--- src/rtl/mux4_1_wide_reg.sv ---
// WIDTH-wide 4:1 selector built as a two-level tree of 2:1 wide muxes.
// Provides a zero-latency combinational result and an enable-gated registered copy.

module mux2_wide #(
  parameter int WIDTH = 64
) (
  input  logic [WIDTH-1:0] in [0:1],
  input  logic             sel,
  output logic [WIDTH-1:0] out
);

  // Bit-for-bit select; no reordering, so bit i of out always comes from bit i of an input.
  assign out = sel ? in[1] : in[0];

endmodule

module mux4_1_wide_reg #(
  parameter int WIDTH = 64
) (
  input  logic             clk,
  input  logic             rst_n,
  input  logic [WIDTH-1:0] in [0:3],
  input  logic [1:0]       sel,
  input  logic             en,
  output logic [WIDTH-1:0] out,
  output logic [WIDTH-1:0] out_q
);

  logic [WIDTH-1:0] mux_a_in [0:1];
  logic [WIDTH-1:0] mux_b_in [0:1];
  logic [WIDTH-1:0] mux_c_in [0:1];
  logic [WIDTH-1:0] mux_a_out;
  logic [WIDTH-1:0] mux_b_out;
  logic [WIDTH-1:0] cap_d;
  logic [WIDTH-1:0] cap_q;

  assign mux_a_in[0] = in[0];
  assign mux_a_in[1] = in[1];
  assign mux_b_in[0] = in[2];
  assign mux_b_in[1] = in[3];

  // Level 1: low select bit picks within each pair.
  mux2_wide #(.WIDTH(WIDTH)) u_mux_a (
    .in  (mux_a_in),
    .sel (sel[0]),
    .out (mux_a_out)
  );

  mux2_wide #(.WIDTH(WIDTH)) u_mux_b (
    .in  (mux_b_in),
    .sel (sel[0]),
    .out (mux_b_out)
  );

  assign mux_c_in[0] = mux_a_out;
  assign mux_c_in[1] = mux_b_out;

  // Level 2: high select bit picks between the pairs.
  mux2_wide #(.WIDTH(WIDTH)) u_mux_c (
    .in  (mux_c_in),
    .sel (sel[1]),
    .out (out)
  );

  assign cap_d = en ? out : cap_q;

  always_ff @(posedge clk or negedge rst_n) begin
    if (!rst_n) begin
      cap_q <= '0;
    end else begin
      cap_q <= cap_d;
    end
  end

  assign out_q = cap_q;

endmodule

--- config.mk ---
export PLATFORM = ihp-sg13g2
export DESIGN_NAME = mux4_1_wide_reg
export DESIGN_NICKNAME = d
export VERILOG_FILES = /design/src/rtl/mux4_1_wide_reg.sv
export SDC_FILE = /design/constraint.sdc
export NUM_CORES = 1
export LEC_CHECK = 0
export ABC_AREA = 1
export BUFFER_PORTS_ARGS = -buffer_cell sg13g2_buf_2
export CORE_ASPECT_RATIO = 1.75
export CORE_MARGIN = 24
export CORE_UTILIZATION = 40
export CTS_CLUSTER_SIZE = 4
export DETAILED_ROUTE_END_ITERATION = 6
export GPL_TIMING_DRIVEN = 1
export PLACE_DENSITY = 0.73
export SYNTH_ARGS = -nofsm -noshare
export SYNTH_HDL_FRONTEND = slang
export SYNTH_SLANG_ARGS = --single-unit
--- constraint.sdc ---
create_clock -name clk -period 2.2 [get_ports clk]
set_clock_uncertainty 0.05 [all_clocks]
set_input_delay 0.22 -clock clk [delete_from_list [all_inputs] [get_ports clk]]
set_output_delay 0.22 -clock clk [all_outputs]
set_load 0.05 [all_outputs]
**Yosys cells after proc, flatten, opt, wreduce, memory -nomap -nowiden**

Index checks and enable logic that the tools add are counted.

- Input bits: 261
- Logic and storage cells: 4
- Bits in registers: 64

- Mux-type cells: 3

Operator list:

| cell | number |
|---|---|
| 64-bit 2-to-1 mux | 3 |

**Longest topological paths before layout**

Gate-level depths: netlist of the first run.

- Word-level depth: 2
- Gate-level depth with buffers: 8
- Mapped depth without buffers: 5

**By module**

From an unflattened synthesis of the first run, not the netlist that was laid out.

- Cell total of the unflattened synthesis: 888
- Area, all modules: 10,066.3 µm²

By module, submodules not included:

| module | area each (µm²) | instances | cells an instance |
|---|---|---|---|
| mux2_wide | 1,732.8 | 3 | 206 |
| mux4_1_wide_reg | 4,868.0 | 1 | 270 |

**Worst setup path after synthesis of the first run**

No wires, ideal clock.

- Kind: input-to-output
- Start point: in sel[0]
- End point: out out[10]
- Slack: 1,143 ps
- Data arrival time: 787 ps
- Cell stages on the path: 7
- Data required time: 1,930 ps
- Cell sequence: buf_16 inv_8 buf_16 buf_16 nand2_2 nand3_1 and2_1

- Cells in the longest elaborated chain, start to end: 2

RTL lines:

| what | RTL line | text |
|---|---|---|
| start: declaration | 23 | `input logic [1:0] sel,` |
| 64-bit 2-to-1 mux | 13 | `assign out = sel ? in[1] : in[0];` |
| 64-bit 2-to-1 mux * | 13 |  |
| end: declaration | 25 | `output logic [WIDTH-1:0] out,` |

Every way passes the cells marked *; elsewhere a longest branch is shown, timed or not.

**Worst setup path in the final report of the first run**

- Start point: in sel[0]
- End point: out out[55]

The elaborated chain is that of the path after synthesis.

==> results of run 1 <==
critical path, delay by kind of cell:
family | cells | cell delay, ns
buf+inv | 5 | 0.92
simple gates | 3 | 0.26
Yosys cell counts (all sizes together):
cell / n
and2: 64
nand2: 384
dlygate4sd1: 1
dfrbpq: 64
inv: 3
nand3: 192
buf: 54
area by class of cell:
class / instances / area (um2)
repair buffers: 479 / 4190
clock buffers: 17 / 749
flip-flops and latches: 64 / 3140
inverters: 3 / 39.9
multi-input cells: 640 / 5340
fillers: 1506 / 10700
how the worst max path moves through the flow:
stage | start | to | slack, ns | cells past startpoint
after global routing | sel[0] | out[53] | 0.42 | 8
final | sel[0] | out[55] | 0.54 | 8
after CTS | sel[0] | out[3] | 0.52 | 8
after floorplan | sel[0] | out[10] | 1.14 | 7
after global placement | sel[0] | out[30] | 0.57 | 8
after detailed placement | sel[0] | out[3] | 0.52 | 8
kinds of logic after synthesis:
logic type | count (synthesis)
buf+inv | 58
flops | 64
simple gates | 640
power breakdown:
part / switching [W] / total, W / internal (W)
logic: 0.000805 / 0.00122 / 0.000412
registers: 0.0000421 / 0.00176 / 0.00172
clock network: 0.000407 / 0.00149 / 0.00108
total: 0.00125 / 0.00447 / 0.00322
per-stage QoR:
stage / setup slack, ns / utilization, % / hold WS (ns) / power [W] / instances
final: 0.536 / 55.6 / 0.0957 / 0.00447 / 1203
after global routing: 0.415 / 55.6 / 0.0728 / 0.00464 / 1203
after CTS: 0.524 / 55.6 / 0.0613 / 0.00450 / 1203
after detailed placement: 0.516 / 52.5 / 0.233 / 0.00299 / 1186
after global placement: 0.566 / 52.5 / 0.230 / 0.00298 / 1186
after floorplan: 1.14 / - / 0.267 / 0.00258 / 762
layer usage:
layer / vias to the layer above / track usage, %
Metal5: - / 0
Metal4: 0 / 0.105
Metal3: 176 / 17.5
Metal2: 2985 / 25.8
Metal1: 3385 / -
==> impl_metrics.csv, run 1 <==
group,metric,value,unit
outcome,run_status,"finished with violations",
outcome,failed_checks,"max-fanout violations",
critical_path,cp_common_cell,"buf_1",
sta,period_share,75.6,%
sta,layout_min_cycle_time,1.66,ns
critical_path,timing.critical_path.cells,"buf_2 > buf_1 > buf_1 > buf_1 > nand2_1 > nand3_1 > and2_1 > buf_2",
route,avgRoutedWirePerCell,28.7,um
power_and_ir_drop,vdd.ir_drop.worst,18.3,mV
route,detail_route.vias_per_cell,5.44,
global_routing,grt_pass1_vias,6641,
critical_path,slowest_stage_cell_on_the_critical_path,"buf_1",
global_routing,grt_pass1_wl,49900,um
synth,postSynthAreaPerCell,13.0,um2
route,wirelength_metal2,16900,um
finish,post_route_cells_drive_above_1_share,39.5,%
synth,xor_xnor_share_of_the_synthesized_area,0,%
clock_network,postCtsSetupBuffers,0,
job,max_cap_viol_count,0,
critical_path,r2r_end,"out_q[31]$_DFFE_PN0P_",
sta,timing.max_slew.rel_slack,90.3,%
finish,leading_cell_type_in_the_layout_fill_and_taps_excluded,"buf_2",
synth,synth_fp_nets,1023,
placed_design,placedInstanceArea,12700,um2
global_routing,pin_count_of_the_biggest_net_entering_global_routing,17,
finish,n_antenna_cell,0,
critical_path,critical_path.max_fanout,8,
critical_path,r2r-start,"out_q[31]$_DFFE_PN0P_",
sta,report.final.setup_viol,0,
clock_network,cts.path.max_buffers,2,
synth,synth_top_cell_by_area,"dfrbpq_1",
clock_network,post_cts_resized,0,
synth,main_combinational_cell_family_by_area_after_synthesis,"simple AND/OR/NAND/NOR gates",
clock_network,clock_latency,0.29,ns
sta,setup_tns,0,ns
critical_path,setup.worst_path.start_class,"input pin",
finish,layout.cell_area.non_filler,13500,um2
floorplanning,std_cell_rows,54,
synth,synth_seq_area_share,31.8,%
critical_path,cp.arrival,1.39,ns
critical_path,critical_path.endpoint_type,"output port",
clock_network,cts-buffers-inserted,17,
critical_path,r2r_slack,1.74,ns
route,totalWireLength,34600,um
synth,synth_largest_type_area_fraction,31.8,%
finish,design.final.nets,1466,
synth,synthCells,762,
power_and_ir_drop,pwr_density_cell,332,nW/um2
clock_network,ctsHoldBuffers,0,
placed_design,dp_hpwl,30300,um
global_routing,globalRouteOverflowTotal,0,
critical_path,worstRegToRegCells,2,
sta,rsz0062_at_grt,"false",
global_routing,global_route.usage.total,10.6,%
synth,synth-compound-area-share,0,%
power_and_ir_drop,power_leakage,746,nW
synth,synth-simple-area-share,54.1,%
placed_design,port_buffers,388,
route,dr.pass1.iters,4,
worst_hold_path,hp-class,"in2async",
finish,area_delta_synth_final,36.3,%
global_routing,antenna_violations_before_repair,0,
synth,ys_seq_elements,64,
floorplanning,chipWidth,167,um
floorplanning,floorplan.io_pins,389,
route,num_vias,6546,
route,detailedRoute.firstIterationViolations,432,
sta,number_of_pins_with_negative_max_slew_slack_in_the_final_report,0,
floorplanning,fp.dieArea,42700,um2
route,dr.max_layer_used,"Metal4",
synth,yosysUniqueCellTypes,13,
sta,hold_violations,0,
sta,max_clock_freq,0.601,GHz
clock_network,clockRootBuffer,"buf_8",
finish,largest_reg_flops,64,
floorplanning,placeableCoreArea,24200,um2
route,detail-route-antenna-nets,0,
synth,ys.warnings.count,1,
route,wl_metal3,16400,um
synth,synth.top_cells.by_area,"dfrbpq_1, nand2_1, nand3_1, nand2_2, buf_16",
floorplanning,taps,0,
route,drc_errors,0,
clock_network,htreeDepth,4,
finish,layout_common_cells,"buf_2, nand2_1, nand3_1",
placed_design,place.gp.congestion,0.641,
synth,netlist_area,9870,um2
critical_path,worst-endpoint-required,1.93,ns
clock_network,tritoncts,"built",
critical_path,worst-setup-path-type,"in2out",
clock_network,numClockSinks,64,
critical_path,timing.critical_path.slowest_cell_delay,0.23,ns
synth,post_synth_mux_area_share,0,%
floorplanning,initial_core_util,40.8,%
sta,worst_pin_slew,0.244,ns
route,wl_metal4,1350,um
floorplanning,die_h,256,um
sta,max_fanout_violation_count,1,
clock_network,cts.reportedPaths.clkPinSlew,0.03,ns
Power figures use the tool's default switching activity.
==> run 2: changes to the inputs <==
--- a/config.mk
+++ b/config.mk
@@ -5,7 +5,7 @@
 export SDC_FILE = /design/constraint.sdc
 export NUM_CORES = 1
 export LEC_CHECK = 0
-export ABC_AREA = 1
+export ABC_AREA = 0
 export BUFFER_PORTS_ARGS = -buffer_cell sg13g2_buf_2
 export CORE_ASPECT_RATIO = 1.75
 export CORE_MARGIN = 24
@@ -13,7 +13,7 @@
 export CTS_CLUSTER_SIZE = 4
 export DETAILED_ROUTE_END_ITERATION = 6
 export GPL_TIMING_DRIVEN = 1
-export PLACE_DENSITY = 0.73
+export PLACE_DENSITY = 0.78
 export SYNTH_ARGS = -nofsm -noshare
 export SYNTH_HDL_FRONTEND = slang
 export SYNTH_SLANG_ARGS = --single-unit
==> constraint.sdc (replaced) <==
create_clock -name clk -period 1.4 [get_ports clk]
set_clock_uncertainty 0.05 [all_clocks]
set_input_delay 0.14 -clock clk [delete_from_list [all_inputs] [get_ports clk]]
set_output_delay 0.14 -clock clk [all_outputs]
set_load 0.05 [all_outputs]
==> run 2 against run 1 <==
  * The flow still finishes with violations (max-fanout violations)
  * Power increased by 62%
  * Largest power group unchanged
  * Core utilization is 3.3 points higher
  * Highest routed layer unchanged
  * Register-to-register slack got worse by 0.86 ns
  * Flip-flop and latch count unchanged
  * Wire length is 5.1% lower
  * Via count shrank 18%
==> impl_metrics.csv, run 2 <==
group,metric,value,unit
finish,area_delta_synth_final,44.1,%
power_and_ir_drop,switching_share,27.6,%
power_and_ir_drop,post-layout-total-power,0.00725,W
clock_network,cts.reportedPaths.clkPinSlew,0.03,ns
critical_path,cp.arrival,1.05,ns
finish,design.final.nets,1198,
sta,hold_ws,0.0684,ns
sta,setup_tns,0,ns
route,drc_errors,0,
sta,layout_min_cycle_time,1.24,ns
synth,synth_largest_type_area_fraction,37.8,%
sta,fin_ws,0.160,ns
outcome,failed_checks,"max-fanout violations",
clock_network,ctsHoldBuffers,0,
critical_path,worst-endpoint-required,1.21,ns
power_and_ir_drop,vdd.ir_drop.worst,9.27,mV
floorplanning,initial_core_util,40.9,%
sta,max_clock_freq,0.807,GHz
synth,postSynthAreaPerCell,18.7,um2
synth,ys.warnings.count,1,
route,dr.pass1.iters,4,
power_and_ir_drop,share_seq_of_total_power,38.6,%
synth,ys_seq_elements,64,
synth,synth_top_cell_by_area,"mux2_1",
floorplanning,floorplan.io_pins,389,
sta,timing.max_slew.rel_slack,90.5,%
power_and_ir_drop,pwr_density_cell,545,nW/um2
power_and_ir_drop,comb_power_share,29.0,%
synth,synth_fp_nets,754,
synth,synth.top_cells.by_count,"mux2_1, a22oi_1, dfrbpq_1, inv_1, o21ai_1",
route,avgRoutedWirePerCell,35.1,um
synth,netlist_area,9220,um2
sta,rsz0062_at_grt,"false",
synth,synthCells,493,
synth,main_combinational_cell_family_by_area_after_synthesis,"multiplexers",
power_and_ir_drop,power_report.internal_total,0.00525,W
floorplanning,placeableCoreArea,22500,um2
floorplanning,std_cell_rows,52,
critical_path,slowest_stage_cell_on_the_critical_path,"mux2_1",
critical_path,r2r_slack,0.88,ns
placed_design,dp_hpwl,28900,um
sta,worst_pin_slew,0.238,ns
synth,synth_seq_area_share,34.0,%
outcome,run_status,"finished with violations",
global_routing,global_route.usage.total,10.6,%
global_routing,pin_count_of_the_biggest_net_entering_global_routing,17,
synth,synthFlopType,"dfrbpq_1",
synth,yosysUniqueCellTypes,12,
finish,n_antenna_cell,0,
clock_network,cts.path.max_buffers,2,
clock_network,clock_latency,0.29,ns
synth,synth.top_cells.by_area,"mux2_1, dfrbpq_1, a22oi_1, o21ai_1, buf_16",
clock_network,clockRootBuffer,"buf_8",
critical_path,r2r-start,"out_q[1]$_DFFE_PN0P_",
critical_path,timing.critical_path.cells,"buf_2 > buf_8 > buf_1 > mux2_1 > mux2_1 > buf_2",
power_and_ir_drop,netsw,0.00200,W
floorplanning,fp.dieArea,40500,um2
global_routing,globalRouteOverflowTotal,0,
clock_network,htreeDepth,4,
clock_network,post_cts_resized,0,
power_and_ir_drop,power_leakage,686,nW
worst_hold_path,hp-class,"in2async",
clock_network,tritoncts,"built",
sta,report.final.setup_viol,0,
finish,largest_reg_flops,64,
clock_network,numClockSinks,64,
placed_design,dp_slack,0.172,ns
critical_path,worst-setup-path-type,"in2out",
critical_path,critical_path.endpoint_type,"output port",
sta,hold_violations,0,
route,totalWireLength,32800,um
route,detailedRoute.firstIterationViolations,384,
clock_network,postCtsSetupBuffers,0,
floorplanning,die_h,249,um
finish,layout_common_cells,"buf_2, mux2_1",
synth,xor_xnor_share_of_the_synthesized_area,0,%
critical_path,cp-startpoint,"sel[1]",
route,num_vias,5391,
critical_path,timing.critical_path.slowest_cell_delay,0.23,ns
global_routing,grt_pass1_vias,5715,
finish,post_route_cells_drive_above_1_share,46.6,%
critical_path,setup.worst_path.start_class,"input pin",
sta,max_fanout_violation_count,1,
global_routing,grt_pass1_wl,45800,um
synth,synth-simple-area-share,0.197,%
power_and_ir_drop,clock_power_share,32.4,%
route,detail-route-antenna-nets,0,
job,max_cap_viol_count,0,
floorplanning,taps,0,
sta,period_share,88.6,%
placed_design,port_buffers,388,
clock_network,cts-buffers-inserted,17,
placed_design,place.gp.congestion,0.635,
critical_path,critical_path.max_fanout,8,
synth,post_synth_mux_area_share,37.8,%
global_routing,antenna_violations_before_repair,0,
synth,synth.most_common_cell,"mux2_1",
floorplanning,chipWidth,163,um
finish,leading_cell_type_in_the_layout_fill_and_taps_excluded,"buf_2",
sta,number_of_pins_with_negative_max_slew_slack_in_the_final_report,0,
synth,synth-compound-area-share,13.8,%
route,detail_route.vias_per_cell,5.77,
==> run 2: changes by cell type after synthesis, moves of 6 or more <==
| cell | change |
|---|---|
| inv_1 | +64 |
| mux2_1 | +192 |
| buf_4 | -6 |
| nand3_1 | -192 |
| a22oi_1 | +64 |
| buf_2 | +11 |
| buf_8 | -10 |
| nand2_2 | -64 |
| nand2_1 | -320 |
| o21ai_1 | +64 |
| and2_1 | -63 |
==> run 2: area by class of cell <==
| class | instances | area (um2) |
|---|---|---|
| Clock buffer | 17 | 749 |
| Fill cell | 1239 | 9260 |
| Inverter | 64 | 348 |
| Multi-Input combinational cell | 322 | 4780 |
| Sequential cell | 64 | 3140 |
| Timing Repair Buffer | 468 | 4280 |
==> run 2: per-layer routing <==
layer	part of all wire (%)	wire length, um	track usage [%]	up-vias
Metal1	-	-	-	2723
Metal2	52	16900	26.0	2545
Metal3	45	14900	16.7	123
Metal4	3.0	975	0.445	0
Metal5	0	0	0	-
==> run 2: power groups by stage <==
stage	clock network [W]	registers [W]	logic, W
after global placement	0	0.00281	0.00208
after detailed placement	0	0.00281	0.00210
after global routing	0.00246	0.00281	0.00223
final	0.00235	0.00280	0.00210
after floorplan	0	0.00318	0.00102
after CTS	0.00238	0.00280	0.00211
==> run 2: path summary, 6_finish.rpt <==
| path | to | cells after the start |
|---|---|---|
| hold reg to reg | out_q[17]$_DFFE_PN0P_ | 2 |
| hold / removal | out_q[35]$_DFFE_PN0P_ | 1 |
| setup / recovery | out[63] | 6 |
| max in group asynchronous | out_q[36]$_DFFE_PN0P_ | 5 |
| setup reg to reg | out_q[1]$_DFFE_PN0P_ | 2 |
| min in group clk | out_q[5]$_DFFE_PN0P_ | 4 |
==> run 2: logic make-up (layout without fill, tap and decap cells) <==
group,after synthesis,count (layout)
AND/OR/NAND/NOR,2,2
AO/OA/AOI/OAI,128,128
buffers and inverters,107,549
flip-flops,64,64
multiplexers,192,192
==> run 2: critical path: cells and delay by family <==
| family | cells | cell delay (ns) |
|---|---|---|
| buffers and inverters | 4 | 0.54 |
| multiplexers | 2 | 0.37 |
==> run 2: stage by stage <==
stage                     instance area (um2)  cells  utilization, %
after global placement                  12500    917            55.6
final                                   13300    935            58.9
after global routing                    13300    935            58.9
after detailed placement                12500    918            55.6
after CTS                               13300    935            58.9
after floorplan                          9220    493               -
==> run 3: changes to the inputs <==
--- a/config.mk
+++ b/config.mk
@@ -10,6 +10,7 @@
 export CORE_ASPECT_RATIO = 1.75
 export CORE_MARGIN = 24
 export CORE_UTILIZATION = 40
+export CTS_BUF_LIST = sg13g2_buf_16
 export CTS_CLUSTER_SIZE = 4
 export DETAILED_ROUTE_END_ITERATION = 6
 export GPL_TIMING_DRIVEN = 1
==> run 3 against run 2 <==
  * Combinational power barely moved
  * Sequential share of layout area barely moved
  * Clock-buffer cell count did not move
  * Via count barely moved
  * The flow still finishes with violations (max-fanout violations)
  * Register-to-register slack barely moved
  * Die area did not move
  * First-iteration DRC count fell by 3.6%
==> impl_metrics.csv, run 3 (same netlist as run 2, synthesis figures left out) <==
group,metric,value,unit
outcome,run_status,"finished with violations",
outcome,failed_checks,"max-fanout violations",
critical_path,critical_path.endpoint_type,"output port",
clock_network,post_cts_resized,0,
route,wl_metal3,15000,um
sta,layout_min_cycle_time,1.24,ns
placed_design,place.gp.congestion,0.635,
floorplanning,chipWidth,163,um
critical_path,r2r_slack,0.88,ns
critical_path,timing.critical_path.slowest_cell_delay,0.23,ns
finish,filler_cell_count,1238,
placed_design,dp_hpwl,28900,um
floorplanning,placeableCoreArea,22500,um2
floorplanning,fp.dieArea,40500,um2
critical_path,cp.arrival,1.05,ns
clock_network,cts.reportedPaths.clkPinSlew,0.02,ns
clock_network,clockRootBuffer,"buf_16",
clock_network,cts-buffers-inserted,17,
sta,timing.max_slew.rel_slack,90.6,%
sta,fin_ws,0.159,ns
critical_path,worstRegToRegCells,2,
clock_network,clock_latency,0.21,ns
critical_path,critPathTopFamily,"buffers and inverters",
floorplanning,std_cell_rows,52,
clock_network,htreeDepth,4,
clock_network,numClockSinks,64,
route,drc_errors,0,
finish,seq_cell_area,3140,um2
power_and_ir_drop,pwr_density_cell,548,nW/um2
global_routing,pin_count_of_the_biggest_net_entering_global_routing,17,
finish,multiInputGateArea,4780,um2
clock_network,ctsHoldBuffers,0,
placed_design,placed_cells,918,
power_and_ir_drop,power_leakage,685,nW
global_routing,grt_pass1_wl,45800,um
sta,worst_pin_slew,0.235,ns
critical_path,worst-endpoint-required,1.21,ns
route,avgRoutedWirePerCell,35.1,um
route,totalWireLength,32800,um
finish,post_route_cells_drive_above_1_share,46.6,%
worst_hold_path,hp-class,"in2async",
critical_path,critical_path.max_fanout,8,
floorplanning,die_h,249,um
finish,area_delta_synth_final,44.4,%
sta,period_share,88.6,%
floorplanning,taps,0,
route,wl_metal4,981,um
critical_path,timing.critical_path.cells,"buf_2 > buf_8 > buf_1 > mux2_1 > mux2_1 > buf_2",
route,num_vias,5396,
finish,leading_cell_type_in_the_layout_fill_and_taps_excluded,"buf_2",
route,dr.pass1.iters,4,
route,detail_route.vias_per_cell,5.77,
power_and_ir_drop,post-layout-total-power,0.00729,W
clock_network,tritoncts,"built",
critical_path,setup.worst_path.start_class,"input pin",
sta,max_fanout_violation_count,1,
critical_path,worstPathBufferInverterCount,4,
critical_path,slowest_stage_cell_on_the_critical_path,"mux2_1",
route,wirelength_metal2,16900,um
route,detail-route-antenna-nets,0,
placed_design,port_buffers,388,
critical_path,worst-setup-path-type,"in2out",
finish,largest_reg_flops,64,
critical_path,r2r_end,"out_q[1]$_DFFE_PN0P_",
finish,layout_common_cells,"buf_2, mux2_1",
global_routing,antenna_violations_before_repair,0,
route,detailedRoute.firstIterationViolations,370,
sta,setup_tns,0,ns
clock_network,postCtsSetupBuffers,0,
critical_path,r2r-start,"out_q[1]$_DFFE_PN0P_",
finish,stdcell_count,935,
sta,max_clock_freq,0.806,GHz
finish,n_antenna_cell,0,
finish,design.final.nets,1198,
global_routing,globalRouteOverflowTotal,0,
clock_network,cts.path.max_buffers,2,
route,dr.max_layer_used,"Metal4",
sta,rsz0062_at_grt,"false",
floorplanning,initial_core_util,40.9,%
job,max_cap_viol_count,0,
global_routing,global_route.usage.total,10.6,%
power_and_ir_drop,vdd.ir_drop.worst,9.25,mV
placed_design,dp_slack,0.172,ns
sta,hold_violations,0,
global_routing,grt_pass1_vias,5715,
floorplanning,floorplan.io_pins,389,
sta,number_of_pins_with_negative_max_slew_slack_in_the_final_report,0,
sta,report.final.setup_viol,0,
[run 3: power by group]
group | switching (W) | internal [W]
Combinational | 0.00129 | 0.000816
Clock | 0.000641 | 0.00175
Sequential | 0.0000699 | 0.00273
Total | 0.00200 | 0.00529
[run 3: final cells by class]
type                       count  area share (%)
multi-input combinational    322            35.9
timing repair buffer         468            32.1
sequential                    64            23.5
clock buffer                  17            5.79
inverter                      64            2.62
[run 3: worst max path at each step]
stage                      start  endpoint  slack, ns  cells past startpoint
after floorplan           sel[1]   out[10]       0.43                      5
after global placement    sel[1]   out[39]       0.19                      6
after detailed placement  sel[1]   out[39]       0.17                      6
after CTS                 sel[1]    out[1]       0.17                      7
after global routing      sel[1]   out[38]       0.12                      6
final                     sel[1]   out[63]       0.16                      6
[run 3: per-layer routing]
layer	GRT usage, %	vias to the layer above
Metal4	0.445	0
Metal5	0	-
Metal2	26.0	2550
Metal1	-	2723
Metal3	16.8	123
[run 3: worst reg2reg max path, stage delays in order, from the launching register on]
cell and delay [ns]:
dfrbpq_1 0.19, inv_1 0.05, o21ai_1 0.10
[run 3: per-stage QoR]
stage / util (%) / instance area [um2] / hold slack, ns
2_1_floorplan: - / 9220 / 0.187
3_3_place_gp: 55.6 / 12500 / 0.228
3_5_place_dp: 55.6 / 12500 / 0.231
4_1_cts: 59.0 / 13300 / 0.134
5_1_grt: 59.0 / 13300 / 0.128
6_report: 59.0 / 13300 / 0.148
